`src/rtl/reservation_station_if.sv`:
```
// Dispatch / CDB / issue bus of the reservation station.
// master: rename/dispatch, writeback and FU side; slave: the reservation station.
interface reservation_station_if #(
   parameter int TAG_W = 6,
   parameter int OP_W  = 32
);
   logic             flush;
   logic             disp_valid;
   logic             disp_ready;
   logic [OP_W-1:0]  disp_op;
   logic [TAG_W-1:0] disp_rd_tag;
   logic [TAG_W-1:0] disp_rs1_tag;
   logic [TAG_W-1:0] disp_rs2_tag;
   logic             disp_rs1_rdy;
   logic             disp_rs2_rdy;
   logic             cdb_valid;
   logic [TAG_W-1:0] cdb_tag;
   logic             issue_valid;
   logic             issue_ready;
   logic [OP_W-1:0]  issue_op;
   logic [TAG_W-1:0] issue_rd_tag;
   logic [TAG_W-1:0] issue_rs1_tag;
   logic [TAG_W-1:0] issue_rs2_tag;

   modport master (
      output flush, disp_valid, disp_op, disp_rd_tag, disp_rs1_tag, disp_rs2_tag,
             disp_rs1_rdy, disp_rs2_rdy, cdb_valid, cdb_tag, issue_ready,
      input  disp_ready, issue_valid, issue_op, issue_rd_tag, issue_rs1_tag, issue_rs2_tag
   );

   modport slave (
      input  flush, disp_valid, disp_op, disp_rd_tag, disp_rs1_tag, disp_rs2_tag,
             disp_rs1_rdy, disp_rs2_rdy, cdb_valid, cdb_tag, issue_ready,
      output disp_ready, issue_valid, issue_op, issue_rd_tag, issue_rs1_tag, issue_rs2_tag
   );
endinterface

```
`src/rtl/reservation_station.sv`:
```
// Unified issue queue: holds DEPTH renamed micro-ops, wakes sources on CDB
// broadcasts and presents the highest-index ready entry to the functional unit.
// Allocation also picks the highest-index free entry; there is no age ordering.
// Optional feature: define RS_OCC_COUNT_EN to add the registered occupancy port.
module reservation_station #(
   parameter int DEPTH = 8,
   parameter int TAG_W = 6,
   parameter int OP_W  = 32
) (
   input  logic                     clk,
   input  logic                     reset,
   reservation_station_if.slave     rs
`ifdef RS_OCC_COUNT_EN
   ,
   output logic [$clog2(DEPTH):0]   occupancy
`endif
);
   localparam int IDX_W = $clog2(DEPTH);

   logic [DEPTH-1:0] valid_q, valid_d;
   logic [DEPTH-1:0] rs1_rdy_q, rs1_rdy_d;
   logic [DEPTH-1:0] rs2_rdy_q, rs2_rdy_d;
   logic [OP_W-1:0]  op_q      [DEPTH];
   logic [OP_W-1:0]  op_d      [DEPTH];
   logic [TAG_W-1:0] rd_tag_q  [DEPTH];
   logic [TAG_W-1:0] rd_tag_d  [DEPTH];
   logic [TAG_W-1:0] rs1_tag_q [DEPTH];
   logic [TAG_W-1:0] rs1_tag_d [DEPTH];
   logic [TAG_W-1:0] rs2_tag_q [DEPTH];
   logic [TAG_W-1:0] rs2_tag_d [DEPTH];

   logic [DEPTH-1:0] req;
   logic [IDX_W-1:0] alloc_idx;
   logic [IDX_W-1:0] issue_idx;
   logic             disp_ready;
   logic             issue_valid;
   logic             disp_fire;
   logic             issue_fire;

   // Highest-set-bit selection for allocation (free entries) and issue (ready entries)
   always_comb begin
      req       = valid_q & rs1_rdy_q & rs2_rdy_q;
      alloc_idx = '0;
      issue_idx = '0;
      for (int i = 0; i < DEPTH; i++) begin
         if (!valid_q[i]) alloc_idx = IDX_W'(i);
         if (req[i])      issue_idx = IDX_W'(i);
      end
   end

   // disp_ready looks only at registered state, so a slot freed by this cycle's issue waits a cycle
   assign disp_ready  = ~&valid_q;
   assign issue_valid = (|req) & ~rs.flush;
   assign disp_fire   = rs.disp_valid & disp_ready & ~rs.flush;
   assign issue_fire  = issue_valid & rs.issue_ready;

   assign rs.disp_ready    = disp_ready;
   assign rs.issue_valid   = issue_valid;
   assign rs.issue_op      = op_q[issue_idx];
   assign rs.issue_rd_tag  = rd_tag_q[issue_idx];
   assign rs.issue_rs1_tag = rs1_tag_q[issue_idx];
   assign rs.issue_rs2_tag = rs2_tag_q[issue_idx];

   // Next entry state: wakeup, issue retire, dispatch write (with CDB bypass); flush wins
   always_comb begin
      valid_d   = valid_q;
      rs1_rdy_d = rs1_rdy_q;
      rs2_rdy_d = rs2_rdy_q;
      op_d      = op_q;
      rd_tag_d  = rd_tag_q;
      rs1_tag_d = rs1_tag_q;
      rs2_tag_d = rs2_tag_q;
      if (rs.cdb_valid) begin
         for (int i = 0; i < DEPTH; i++) begin
            if (valid_q[i] && rs1_tag_q[i] == rs.cdb_tag) rs1_rdy_d[i] = 1'b1;
            if (valid_q[i] && rs2_tag_q[i] == rs.cdb_tag) rs2_rdy_d[i] = 1'b1;
         end
      end
      if (issue_fire) valid_d[issue_idx] = 1'b0;
      if (disp_fire) begin
         valid_d[alloc_idx]   = 1'b1;
         op_d[alloc_idx]      = rs.disp_op;
         rd_tag_d[alloc_idx]  = rs.disp_rd_tag;
         rs1_tag_d[alloc_idx] = rs.disp_rs1_tag;
         rs2_tag_d[alloc_idx] = rs.disp_rs2_tag;
         rs1_rdy_d[alloc_idx] = rs.disp_rs1_rdy |
                                (rs.cdb_valid && rs.cdb_tag == rs.disp_rs1_tag);
         rs2_rdy_d[alloc_idx] = rs.disp_rs2_rdy |
                                (rs.cdb_valid && rs.cdb_tag == rs.disp_rs2_tag);
      end
      if (rs.flush) valid_d = '0;
   end

   // Control state: valid and readiness bits, cleared by reset
   always_ff @(posedge clk) begin
      if (reset) begin
         valid_q   <= '0;
         rs1_rdy_q <= '0;
         rs2_rdy_q <= '0;
      end else begin
         valid_q   <= valid_d;
         rs1_rdy_q <= rs1_rdy_d;
         rs2_rdy_q <= rs2_rdy_d;
      end
   end

   // Payload and tags: only meaningful while valid, so they carry no reset
   always_ff @(posedge clk) begin
      op_q      <= op_d;
      rd_tag_q  <= rd_tag_d;
      rs1_tag_q <= rs1_tag_d;
      rs2_tag_q <= rs2_tag_d;
   end

`ifdef RS_OCC_COUNT_EN
   logic [IDX_W:0] occ_q, occ_d;

   // Occupancy tracks dispatch/issue fires; simultaneous fires cancel
   always_comb begin
      occ_d = occ_q;
      if (rs.flush)                    occ_d = '0;
      else if (disp_fire && !issue_fire) occ_d = occ_q + (IDX_W+1)'(1);
      else if (issue_fire && !disp_fire) occ_d = occ_q - (IDX_W+1)'(1);
   end

   // Occupancy register
   always_ff @(posedge clk) begin
      if (reset) occ_q <= '0;
      else       occ_q <= occ_d;
   end

   assign occupancy = occ_q;
`endif
endmodule

```
`src/flat_wrapper.sv`:
```
// flat-port wrapper written by rule: the top's interface ports become plain ports
module reservation_station_flat 
#(
   parameter int DEPTH = 8,
   parameter int TAG_W = 6,
   parameter int OP_W  = 32
)
  (clk, reset, rs_flush, rs_disp_valid, rs_disp_op, rs_disp_rd_tag, rs_disp_rs1_tag, rs_disp_rs2_tag, rs_disp_rs1_rdy, rs_disp_rs2_rdy, rs_cdb_valid, rs_cdb_tag, rs_issue_ready, rs_disp_ready, rs_issue_valid, rs_issue_op, rs_issue_rd_tag, rs_issue_rs1_tag, rs_issue_rs2_tag);
  reservation_station_if #(.TAG_W(TAG_W), .OP_W(OP_W)) rs_i ();
  input  logic clk;
  input  logic reset;
  input wire logic [$bits(rs_i.flush)-1:0] rs_flush;
  input wire logic [$bits(rs_i.disp_valid)-1:0] rs_disp_valid;
  input wire logic [$bits(rs_i.disp_op)-1:0] rs_disp_op;
  input wire logic [$bits(rs_i.disp_rd_tag)-1:0] rs_disp_rd_tag;
  input wire logic [$bits(rs_i.disp_rs1_tag)-1:0] rs_disp_rs1_tag;
  input wire logic [$bits(rs_i.disp_rs2_tag)-1:0] rs_disp_rs2_tag;
  input wire logic [$bits(rs_i.disp_rs1_rdy)-1:0] rs_disp_rs1_rdy;
  input wire logic [$bits(rs_i.disp_rs2_rdy)-1:0] rs_disp_rs2_rdy;
  input wire logic [$bits(rs_i.cdb_valid)-1:0] rs_cdb_valid;
  input wire logic [$bits(rs_i.cdb_tag)-1:0] rs_cdb_tag;
  input wire logic [$bits(rs_i.issue_ready)-1:0] rs_issue_ready;
  output wire logic [$bits(rs_i.disp_ready)-1:0] rs_disp_ready;
  output wire logic [$bits(rs_i.issue_valid)-1:0] rs_issue_valid;
  output wire logic [$bits(rs_i.issue_op)-1:0] rs_issue_op;
  output wire logic [$bits(rs_i.issue_rd_tag)-1:0] rs_issue_rd_tag;
  output wire logic [$bits(rs_i.issue_rs1_tag)-1:0] rs_issue_rs1_tag;
  output wire logic [$bits(rs_i.issue_rs2_tag)-1:0] rs_issue_rs2_tag;
  assign rs_i.flush = rs_flush;
  assign rs_i.disp_valid = rs_disp_valid;
  assign rs_i.disp_op = rs_disp_op;
  assign rs_i.disp_rd_tag = rs_disp_rd_tag;
  assign rs_i.disp_rs1_tag = rs_disp_rs1_tag;
  assign rs_i.disp_rs2_tag = rs_disp_rs2_tag;
  assign rs_i.disp_rs1_rdy = rs_disp_rs1_rdy;
  assign rs_i.disp_rs2_rdy = rs_disp_rs2_rdy;
  assign rs_i.cdb_valid = rs_cdb_valid;
  assign rs_i.cdb_tag = rs_cdb_tag;
  assign rs_i.issue_ready = rs_issue_ready;
  assign rs_disp_ready = rs_i.disp_ready;
  assign rs_issue_valid = rs_i.issue_valid;
  assign rs_issue_op = rs_i.issue_op;
  assign rs_issue_rd_tag = rs_i.issue_rd_tag;
  assign rs_issue_rs1_tag = rs_i.issue_rs1_tag;
  assign rs_issue_rs2_tag = rs_i.issue_rs2_tag;
  reservation_station #(.DEPTH(DEPTH), .TAG_W(TAG_W), .OP_W(OP_W)) u_core (.clk(clk), .reset(reset), .rs(rs_i));
endmodule
```
`config.mk`:
```
export PLATFORM = ihp-sg13g2
export DESIGN_NAME = reservation_station_flat
export DESIGN_NICKNAME = d
export VERILOG_FILES = /design/src/rtl/reservation_station_if.sv /design/src/rtl/reservation_station.sv /design/src/flat_wrapper.sv
export SDC_FILE = /design/constraint.sdc
export NUM_CORES = 1
export LEC_CHECK = 0
export ABC_AREA = 0
export BUFFER_PORTS_ARGS = -buffer_cell sg13g2_buf_2
export CAP_MARGIN = 0
export CORE_UTILIZATION = 35
export CTS_BUF_LIST = sg13g2_buf_8
export DETAILED_ROUTE_END_ITERATION = 8
export GPL_ROUTABILITY_DRIVEN = 0
export PLACE_DENSITY = 0.55
export SLEW_MARGIN = 30
export SYNTH_ARGS = -nofsm -noshare
export SYNTH_HDL_FRONTEND = slang
export SYNTH_SLANG_ARGS = --single-unit
```
`constraint.sdc`:
```
create_clock -name clk -period 1.5 [get_ports clk]
set_input_delay 0.3 -clock clk [delete_from_list [all_inputs] [get_ports clk]]
set_output_delay 0.3 -clock clk [all_outputs]
set_load 0.01 [all_outputs]
```
==> results of run 1 <==
stage by stage:
stage	instance area [um^2]	hold WS [ns]	TNS (ns)	instances	power, mW
2_1_floorplan	42000	0.281	-1.40	2165	17.0
3_3_place_gp	44400	0.308	-12.15	2365	17.3
3_5_place_dp	44400	0.309	-14.56	2365	17.4
4_1_cts	46700	0.101	-28.93	2444	23.4
5_1_grt	46900	0.108	-39.26	2452	24.0
6_report	46900	0.137	-26.91	2452	23.3
final cells by class:
cell class              count  share of cell area [%]
tie cells                 424                    6.56
flip-flops and latches    424                    44.3
multi-input cells        1118                    34.2
clock buffers              65                    3.27
repair buffers            411                    11.5
inverters                   7                  0.0813
clock inverters             3                  0.0619
logic make-up (layout without fill, tap and decap cells):
group | Yosys count | in the layout
and+or+nand+nor | 222 | 222
DFF | 424 | 424
muxes | 554 | 554
other | 1 | 424
AOI/OAI and AO/OA | 234 | 234
buffers and inverters | 199 | 486
xor gates and xnor gates | 108 | 108
routing by layer:
layer	track usage, %	vias up
Metal4	0.0835	2
Metal5	0	-
Metal3	13.4	162
Metal2	18.5	6598
Metal1	-	7480
flip-flops by register name (all words and copies together) (netlist names):
name,count
u_core.op_q,256
u_core.rd_tag_q,48
u_core.rs1_tag_q,48
u_core.rs2_tag_q,48
u_core.rs1_rdy_q,8
u_core.rs2_rdy_q,8
u_core.valid_q,8
final timing paths:
kind / startpoint / endpoint / cells past startpoint
worst max-delay path: u_core.rs1_rdy_q[4] / rs_issue_op[8] / 10
worst min-delay path: reset / u_core.rs1_rdy_q[4] / 2
worst max register to register: u_core.valid_q[4] / u_core.op_q[221] / 9
worst min register to register: u_core.op_q[13] / u_core.op_q[13] / 1
where the power goes:
part           switching (mW)  internal [mW]  total (mW)
registers               0.229           16.0        16.2
clock network            2.90           3.21        6.11
logic                   0.520          0.500        1.02
critical path: cells and delay by family (launching register included):
family,cells,cell delay [ns]
and+or+nand+nor,1,0.11
AOI/OAI and AO/OA,5,0.72
buffers and inverters,4,0.42
DFF,1,0.19
synthesized netlist by cell type (8+ instances only):
cell / instances
nand2_1: 14
nor2_1: 127
xor2_1: 72
dfrbpq_1: 424
nand3_1: 9
nor4_1: 19
buf_16: 8
nand4_1: 16
a21o_1: 51
buf_1: 91
o21ai_1: 105
buf_2: 67
nor3_1: 9
buf_4: 14
buf_8: 12
mux2_1: 554
a21oi_1: 12
xnor2_1: 36
a22oi_1: 50
a221oi_1: 15
what timing repair did:
item                                    4_1_cts  5_1_grt
hold buffers                                  0        0
pin swaps                                    37       37
endpoints found under the setup margin      125      282
setup buffers                                11       11
resized for setup                            74       29
==> summary.txt, run 1 <==
Run status
  – Status: complete, but fails checks
  – Failing checks: negative setup slack

Yosys
  – Mapped Cells: 1,742
  – Simple-gate share of the synthesized area: under 10%
  – Mapped Avg Cell Area: 22.3 um^2
  – Synth top area share: 53.4%
  – Compound-Gate Fraction of Synth Area: 6.38%
  – Post-synthesis register bit count: about 420
  – Synth warn: 1
  – Mapped Area: ~39,000 um^2
  – Post-synthesis mux area share: 25.8%
  – Cell taking the most area after synthesis: dfrbpq_1
  – Largest family of logic cells by synthesized area: multiplexers
  – XOR/XNOR share of the synthesized area: 4.03%
  – Register area share after synthesis: 53.4%
  – Largest cells by area after synthesis: dfrbpq_1 53%, mux2_1 26%, xor2_1 2.7%
  – Synth Flop Type: dfrbpq_1
  – Cell variety after synth: 34

GRT
  – Largest net degree at the start of global routing: 9
  – First-pass GRT wire length: ~120,000 um
  – Total GRT Usage: under 10%
  – Global route overflow: 0
  – Vias in the first global route: between 15k and 20k
  – Initial antenna violation count: 0

Setup path
  – Reg2Reg Setup Slack: -0.03 ns
  – Slowest CP cell: a221oi_1
  – Required @ worst endpoint: 1.20 ns
  – Startpoint types: flip-flop
  – WP data arrival: around 1.8 ns
  – Max stage delay on crit path: 0.23 ns
  – CP max FO: 8
  – Crit path cell chain: nand3_1 > a221oi_1 > a21oi_2 > buf_8 > buf_16 > buf_16 > o21ai_1 > a21o_1 > o21ai_1 > buf_2
  – Crit path capture type: output pin
  – Setup CP Type: reg2out

Cells and area
  – Multi-input gate area in the final layout: between 15,000 and 20,000 um^2
  – Post-layout util: between 40% and 50%
  – Reg area: 20,800 um^2
  – Share of cells above drive strength 1: approximately 16%
  – Number of antenna diodes: 0
  – Commonest non-fill, non-tap cell in the layout: mux2_1
  – Synth-to-layout area growth: 20.4%
  – Most frequent cells in the layout: 554 x mux2_1, 424 x tiehi, 422 x dfrbpq_1, 177 x buf_2, 135 x buf_8
  – # nets final: around 2.5k
  – Layout filler cell count: around 6.5k

Hold path
  – Min-Delay Path Class: in2reg

STA
  – Worst Tran Pin Value: approximately 0.35 ns
  – Tcrit/Tclk final: 139%
  – Fin. Hold Viols: 0
  – Worst Skew: between 0.015 and 0.02 ns
  – # setup viols final: 67
  – Post-route minimum period: approximately 2.1 ns
  – Fmax achieved: roughly 0.48 GHz
  – RSZ-0062 raised after global routing: true
  – Max-fanout violation count: 0
  – PnR worst setup slack: -0.584 ns
  – Final Slew Violations: 0
  – Slew HR: ~86%

Clock network
  – Clock-pin transition on the worst setup and hold timing paths: around 0.040 ns
  – Htree depth: 3
  – Clock Latency Late Sink: about 0.34 ns
  – CTS root buffer: buf_8
  – Clk buf depth: 3
  – Cts bufs inserted: 63
  – CTS tree: built
  – CTS sink cnt: between 400 and 500

Route
  – WL Metal3: 38,800 um
  – Vias post-DR: ~14k
  – Total wire length: just over 80,000 um
  – ANT nets after route: 0
  – Metal2 wire length: ~43,000 um
  – DRC violations left: 0
  – Pre-antenna DRT Iters: 4
  – Highest Signal Layer: Metal5
  – Vias per cell: about 5.8
  – Routed wire per std cell: around 34 um
  – WL Metal4: between 1000 and 1500 um
  – Starting DRT DRC Count: between 500 and 600

Place
  – Dpl ws: -0.298 ns
  – Hpwl dp: 62,900 um
  – Port Buffers: roughly 120

Power and ir drop
  – PD cells: 498 nW/um^2
  – Leakage: roughly 4200 nW
  – Largest vdd supply drop: around 6.5 mV

Floorplan
  – Core box area: approximately 110,000 um^2
  – Height of the die: 369 um
  – DIE AREA: 136,000 um^2
  – Initial core utilization: 35.5%
  – Row cnt: 87
  – IO Pins: 116
  – Die W: roughly 370 um
  – Tap cells: 0

Flow run
  – Max_cap viols: 0
(Power assumes the default switching activity.)
==> inputs of run 2 (changes only) <==
==> constraint.sdc (replaced) <==
create_clock -name clk -period 1.7 [get_ports clk]
set_input_delay 0.34 -clock clk [delete_from_list [all_inputs] [get_ports clk]]
set_output_delay 0.34 -clock clk [all_outputs]
set_load 0.01 [all_outputs]
==> run 2 against run 1 <==
  * Cell area barely moved
  * Register-to-register slack improved by 0.09 ns
  * Sequential cell count is the same
  * Setup slack improved by 0.12 ns
  * The flow still finishes with violations (negative setup slack)
  * Clock-buffer cell count did not move
  * Global-route usage down 0.091 points
  * Combinational power is 14% lower
  * Critical path type unchanged
  * Utilization hardly changed
  * Via count decreased by 0.60%
==> summary.txt, run 2 (synthesis gave the netlist of run 1 again) <==
STA
  – Final Slew Violations: 0
  – Hold Slack: ~0.15 ns
  – Tcrit/Tclk final: 127%
  – RSZ-0062 raised after global routing: true
  – Fin. Hold Viols: 0
  – Post-route minimum period: 2.16 ns
  – Worst Tran Pin Value: 0.343 ns
  – Slew HR: a little under nine tenths
  – # setup viols final: a little over 50
  – Max-fanout violation count: 0
  – Fmax achieved: ~0.46 GHz
  – Worst Skew: 0.0148 ns
  – PnR worst setup slack: -0.464 ns

Power and ir drop
  – Leakage: 4220 nW
  – Part of the power in registers: a little over two thirds
  – Net load switching power: 3.22 mW
  – Largest vdd supply drop: approximately 8.3 mV
  – Net Sw Frac: about 16%
  – P_int: 17.4 mW
  – Power consumption: approximately 20 mW
  – PD cells: approximately 440 nW/um^2
  – Proportion of power drawn by combinational gates: under 10%
  – Clk pwr share: approximately a quarter

Cells and area
  – Number of antenna diodes: 0
  – Most frequent cells in the layout: 554 x mux2_1, 424 x tiehi, 422 x dfrbpq_1, 175 x buf_2, 117 x buf_1
  – Share of cells above drive strength 1: 15.5%
  – Synth-to-layout area growth: 20.5%
  – Commonest non-fill, non-tap cell in the layout: mux2_1
  – Top reg by flops: u_core.op_q
  – Max reg flops: 256
  – # nets final: approximately 2.5k

Floorplan
  – DIE AREA: 136,000 um^2
  – Row cnt: 87
  – Initial core utilization: between 30% and 40%
  – Core box area: 110,000 um^2
  – IO Pins: ~120
  – Tap cells: 0
  – Die W: between 300 and 400 um
  – Height of the die: around 370 um

GRT
  – Total GRT Usage: 7.79%
  – Vias in the first global route: 15.7k
  – Largest net degree at the start of global routing: 9
  – Global route overflow: 0
  – First-pass GRT wire length: between 100,000 and 150,000 um
  – Initial antenna violation count: 0

Setup path
  – Crit path cell chain: nand3_1 > buf_1 > buf_2 > nand3b_1 > a21oi_2 > buf_8 > buf_16 > buf_16 > o21ai_1 > a21o_1 > o21ai_1 > buf_2
  – Required @ worst endpoint: 1.36 ns
  – CP max FO: 8
  – Slowest CP cell: o21ai_1
  – R2R Path Start: u_core.valid_q[4]
  – Setup crit start: u_core.valid_q[4]
  – Max stage delay on crit path: around 0.20 ns
  – Crit path capture type: output pin
  – Top Family by Delay on Critical Path: buffers and inverters
  – Startpoint types: flip-flop
  – WP data arrival: about 1.8 ns
  – Buf+Inv Stages, Crit Path: 6
  – Setup CP Type: reg2out

Place
  – Hpwl dp: roughly 62,000 um
  – Port Buffers: about 120

Route
  – WL Metal4: between 900 and 1000 um
  – Routed wire per std cell: 33.8 um
  – Pre-antenna DRT Iters: 4
  – Total wire length: roughly 83,000 um
  – Vias per cell: a little under 6
  – WL Metal3: between 30,000 and 40,000 um
  – DRC violations left: 0
  – Metal2 wire length: between 40,000 and 50,000 um
  – Vias post-DR: 14.2k
  – ANT nets after route: 0
  – Starting DRT DRC Count: ~540

Clock network
  – Clk buf depth: 3
  – Htree depth: 3
  – CTS tree: built
  – Clock Latency Late Sink: 0.34 ns
  – Cts bufs inserted: 63
  – Hold buffer count at cts: 0
  – CTS sink cnt: about 420
  – CTS root buffer: buf_8
  – Clock-pin transition on the worst setup and hold timing paths: about 0.030 ns

Hold path
  – Min-Delay Path Class: in2reg
  – Hold_sp: reset

Flow run
  – Max_cap viols: 0

Run status
  – Failing checks: negative setup slack
  – Status: complete, but fails checks
## run 2: timing repair
item,4_1_cts,5_1_grt
resized for setup,39,73
setup buffers,19,19
pin swaps,36,69
endpoints found under the setup margin,52,118
## run 2: through the flow
stage	cell area [um^2]	setup slack, ns	utilization [%]	TNS [ns]	cells
4_1_cts	46000	-0.520	42.0	-24.61	2431
3_5_place_dp	43900	-0.168	40.1	-6.04	2345
5_1_grt	46900	-0.638	42.8	-29.81	2444
3_3_place_gp	43900	-0.130	40.1	-3.59	2345
6_report	46900	-0.464	42.8	-20.81	2444
2_1_floorplan	42000	0.131	-	0	2165
## run 2: path summary, 6_finish.rpt
check / end / slack (ns) / cells after the start
max: rs_issue_op[13] / -0.46 / 12
min: u_core.rs1_rdy_q[3] / 0.15 / 2
max reg2reg: u_core.valid_q[5] / 0.06 / 12
min reg2reg: u_core.op_q[175] / 0.32 / 1
## run 2: power groups by stage
stage                     registers [mW]  logic [mW]  clock network (mW)
final                               14.3       0.879                5.41
after detailed placement            14.4       0.852                   0
after floorplan                     14.4       0.653                   0
after CTS                           14.3       0.865                5.48
after global placement              14.4       0.842                   0
after global routing                14.3       0.975                5.85
## run 2: final cells by class
cell class | count | area [um^2]
Fill cell | 6426 | 62600
Sequential cell | 424 | 20800
Multi-Input combinational cell | 1118 | 16100
Timing Repair Buffer | 403 | 5400
Tie cell | 424 | 3080
Clock buffer | 65 | 1530
Inverter | 7 | 39.9
Clock inverter | 3 | 29.0
## run 2: worst register-to-register path: cells and delay by family, from the launching register on
family | cells | stage delay [ns]
flip-flops | 1 | 0.19
AO/OA/AOI/OAI | 1 | 0.18
buffers and inverters | 6 | 0.56
AND/OR/NAND/NOR | 5 | 0.55
## run 2: per-layer routing
| metal | up-vias | part of all wire, % | track usage, % |
|---|---|---|---|
| Metal1 | 7459 | - | - |
| Metal5 | - | 0 | 0 |
| Metal3 | 144 | 47 | 13.4 |
| Metal4 | 0 | 1.1 | 0.0619 |
| Metal2 | 6553 | 52 | 18.1 |
==> inputs of run 3 (changes only) <==
--- a/config.mk
+++ b/config.mk
@@ -12,7 +12,8 @@
 export CTS_BUF_LIST = sg13g2_buf_8
 export DETAILED_ROUTE_END_ITERATION = 8
 export GPL_ROUTABILITY_DRIVEN = 0
-export PLACE_DENSITY = 0.55
+export PLACE_DENSITY = 0.64
+export SETUP_SLACK_MARGIN = 0.2
 export SLEW_MARGIN = 30
 export SYNTH_ARGS = -nofsm -noshare
 export SYNTH_HDL_FRONTEND = slang
==> run 3 against run 2 <==
  * The run still ends with negative setup slack unresolved
  * Sequential cell count stayed put
  * Clock-buffer cell count unchanged
  * Via count grew 1.4%
  * Cell area decreased by 0.42%
  * Setup slack improved by 0.071 ns
==> summary.txt, run 3 (synthesis gave the netlist of run 1 again) <==
Run status
  – Status: complete, but fails checks
  – Failing checks: negative setup slack

Clock network
  – CTS sink cnt: approximately 420
  – Clock-pin transition on the worst setup and hold timing paths: ~0.030 ns
  – Clk buf depth: 3
  – Cts bufs inserted: 62
  – CTS tree: built
  – CTS root buffer: buf_8
  – Htree depth: 3
  – Clock Latency Late Sink: 0.34 ns

STA
  – RSZ-0062 raised after global routing: true
  – Hold Slack: 0.189 ns
  – Final setup TNS: -16.74 ns
  – Tcrit/Tclk final: 123%
  – Max-fanout violation count: 0
  – Worst Tran Pin Value: 0.348 ns
  – Final Slew Violations: 0
  – Post-route minimum period: 2.09 ns
  – # setup viols final: 51
  – Slew HR: between 80% and 90%
  – PnR worst setup slack: -0.393 ns
  – Worst Skew: approximately 0.009 ns
  – Fin. Hold Viols: 0
  – Fmax achieved: 0.478 GHz

Cells and area
  – Reg area: approximately 21,000 um^2
  – Max reg flops: 256
  – Number of antenna diodes: 0
  – Multi-input gate area in the final layout: around 16,000 um^2
  – Post-layout util: 42.7%
  – Fin area: between 40,000 and 50,000 um^2
  – Commonest non-fill, non-tap cell in the layout: mux2_1
  – # nets final: 2,506
  – Share of cells above drive strength 1: roughly 16%
  – Final Instance Count excl. Fillers: 2,443
  – Layout filler cell count: ~6.4k
  – Top reg by flops: u_core.op_q
  – Most frequent cells in the layout: 554 x mux2_1, 424 x tiehi, 421 x dfrbpq_1, 175 x buf_2, 123 x buf_8
  – Synth-to-layout area growth: 20.0%

Setup path
  – Required @ worst endpoint: 1.36 ns
  – Reg2Reg Depth: 10
  – CP max FO: 8
  – Setup crit start: u_core.rs1_rdy_q[5]
  – Setup CP Type: reg2out
  – R2R Path Start: u_core.valid_q[3]
  – Reg2Reg Setup Slack: 0.02 ns
  – Startpoint types: flip-flop
  – Max stage delay on crit path: between 0.2 and 0.25 ns
  – Reg-to-reg critical path endpoint: u_core.op_q[203]
  – Most frequent CP cell: buf_2
  – Crit path cell chain: nand3_1 > and2_2 > a21oi_2 > buf_8 > buf_1 > mux2_1 > nor2_1 > o21ai_1 > buf_2 > buf_2
  – WP data arrival: between 1.5 and 2 ns
  – Slowest CP cell: dfrbpq_1
  – Crit path capture type: output pin

Route
  – Routed wire per std cell: around 34 um
  – DRC violations left: 0
  – Vias per cell: roughly 5.9
  – Starting DRT DRC Count: between 500 and 600
  – Pre-antenna DRT Iters: 5
  – WL Metal4: ~1300 um
  – WL Metal3: 38,900 um
  – Vias post-DR: between 10k and 15k
  – ANT nets after route: 0
  – Total wire length: approximately 82,000 um
  – Metal2 wire length: 41,900 um

Flow run
  – Max_cap viols: 0

Place
  – Dpl ws: -0.0858 ns
  – Hpwl dp: 61,700 um
  – Placed inst area: 43,900 um^2
  – Placed instance count: 2,346
  – Port Buffers: about 120

Floorplan
  – Initial core utilization: a little over a third
  – DIE AREA: between 100,000 and 150,000 um^2
  – Die W: about 370 um
  – Height of the die: approximately 370 um
  – IO Pins: around 120
  – Core box area: about 110,000 um^2
  – Tap cells: 0
  – Row cnt: 87

Hold path
  – Hold_sp: reset
  – Hold Crit Depth: 2
  – Worst Hold Path EP: u_core.rs1_rdy_q[4]
  – Min-Delay Path Class: in2reg

GRT
  – Total GRT Usage: 7.73%
  – Largest net degree at the start of global routing: 9
  – Initial antenna violation count: 0
  – First-pass GRT wire length: roughly 120,000 um
  – Global route overflow: 0
  – Vias in the first global route: about 16k

Power and ir drop
  – PD cells: around 440 nW/um^2
  – Power consumption: just over 20 mW
  – Largest vdd supply drop: about 8.6 mV
  – Leakage: roughly 4200 nW
==> run 3: cell types whose count changed in the layout (fill, tap and decap cells not counted), sizes merged <==
cell and delta:
buf +2, inv -3
==> run 3: worst max-delay path by stage <==
| stage | endpoint | slack (ns) | cells past startpoint |
|---|---|---|---|
| 2_1_floorplan | rs_issue_rs1_tag[0] | 0.13 | 11 |
| 3_3_place_gp | rs_issue_op[4] | -0.13 | 10 |
| 3_5_place_dp | rs_issue_op[4] | -0.09 | 10 |
| 4_1_cts | rs_issue_rs1_tag[3] | -0.41 | 11 |
| 5_1_grt | rs_issue_op[28] | -0.55 | 10 |
| 6_report | rs_issue_rs1_tag[5] | -0.39 | 10 |
==> run 3: layout make-up <==
cell class / instances / area share, %
Clock buffer: 65 / 3.28
Multi-Input combinational cell: 1118 / 34.4
Sequential cell: 424 / 44.5
Tie cell: 424 / 6.58
Timing Repair Buffer: 405 / 11.2
Inverter: 7 / 0.0815
==> run 3: layer usage <==
metal,part of all wire [%],GRT usage [%]
Metal2,51,17.7
Metal3,47,13.5
Metal4,1.6,0.105
Metal5,0.029,0
==> run 3: critical path: cells and delay by family (launching register included) <==
family	cells	cell delay [ns]
mux	1	0.16
compound gates	2	0.21
simple gates	3	0.40
buf+inv	4	0.43
flops	1	0.22
==> run 3: power breakdown <==
part           switching, mW  internal, mW
clock                   2.52          2.81
sequential             0.210          14.1
combinational          0.454         0.434
==> run 3: timing repair <==
item                       in CTS  in global routing
pin swaps                      35                 31
resized for setup              72                 51
setup endpoints to repair     307                323
setup buffers                  17                 15
hold buffers                    0                  0
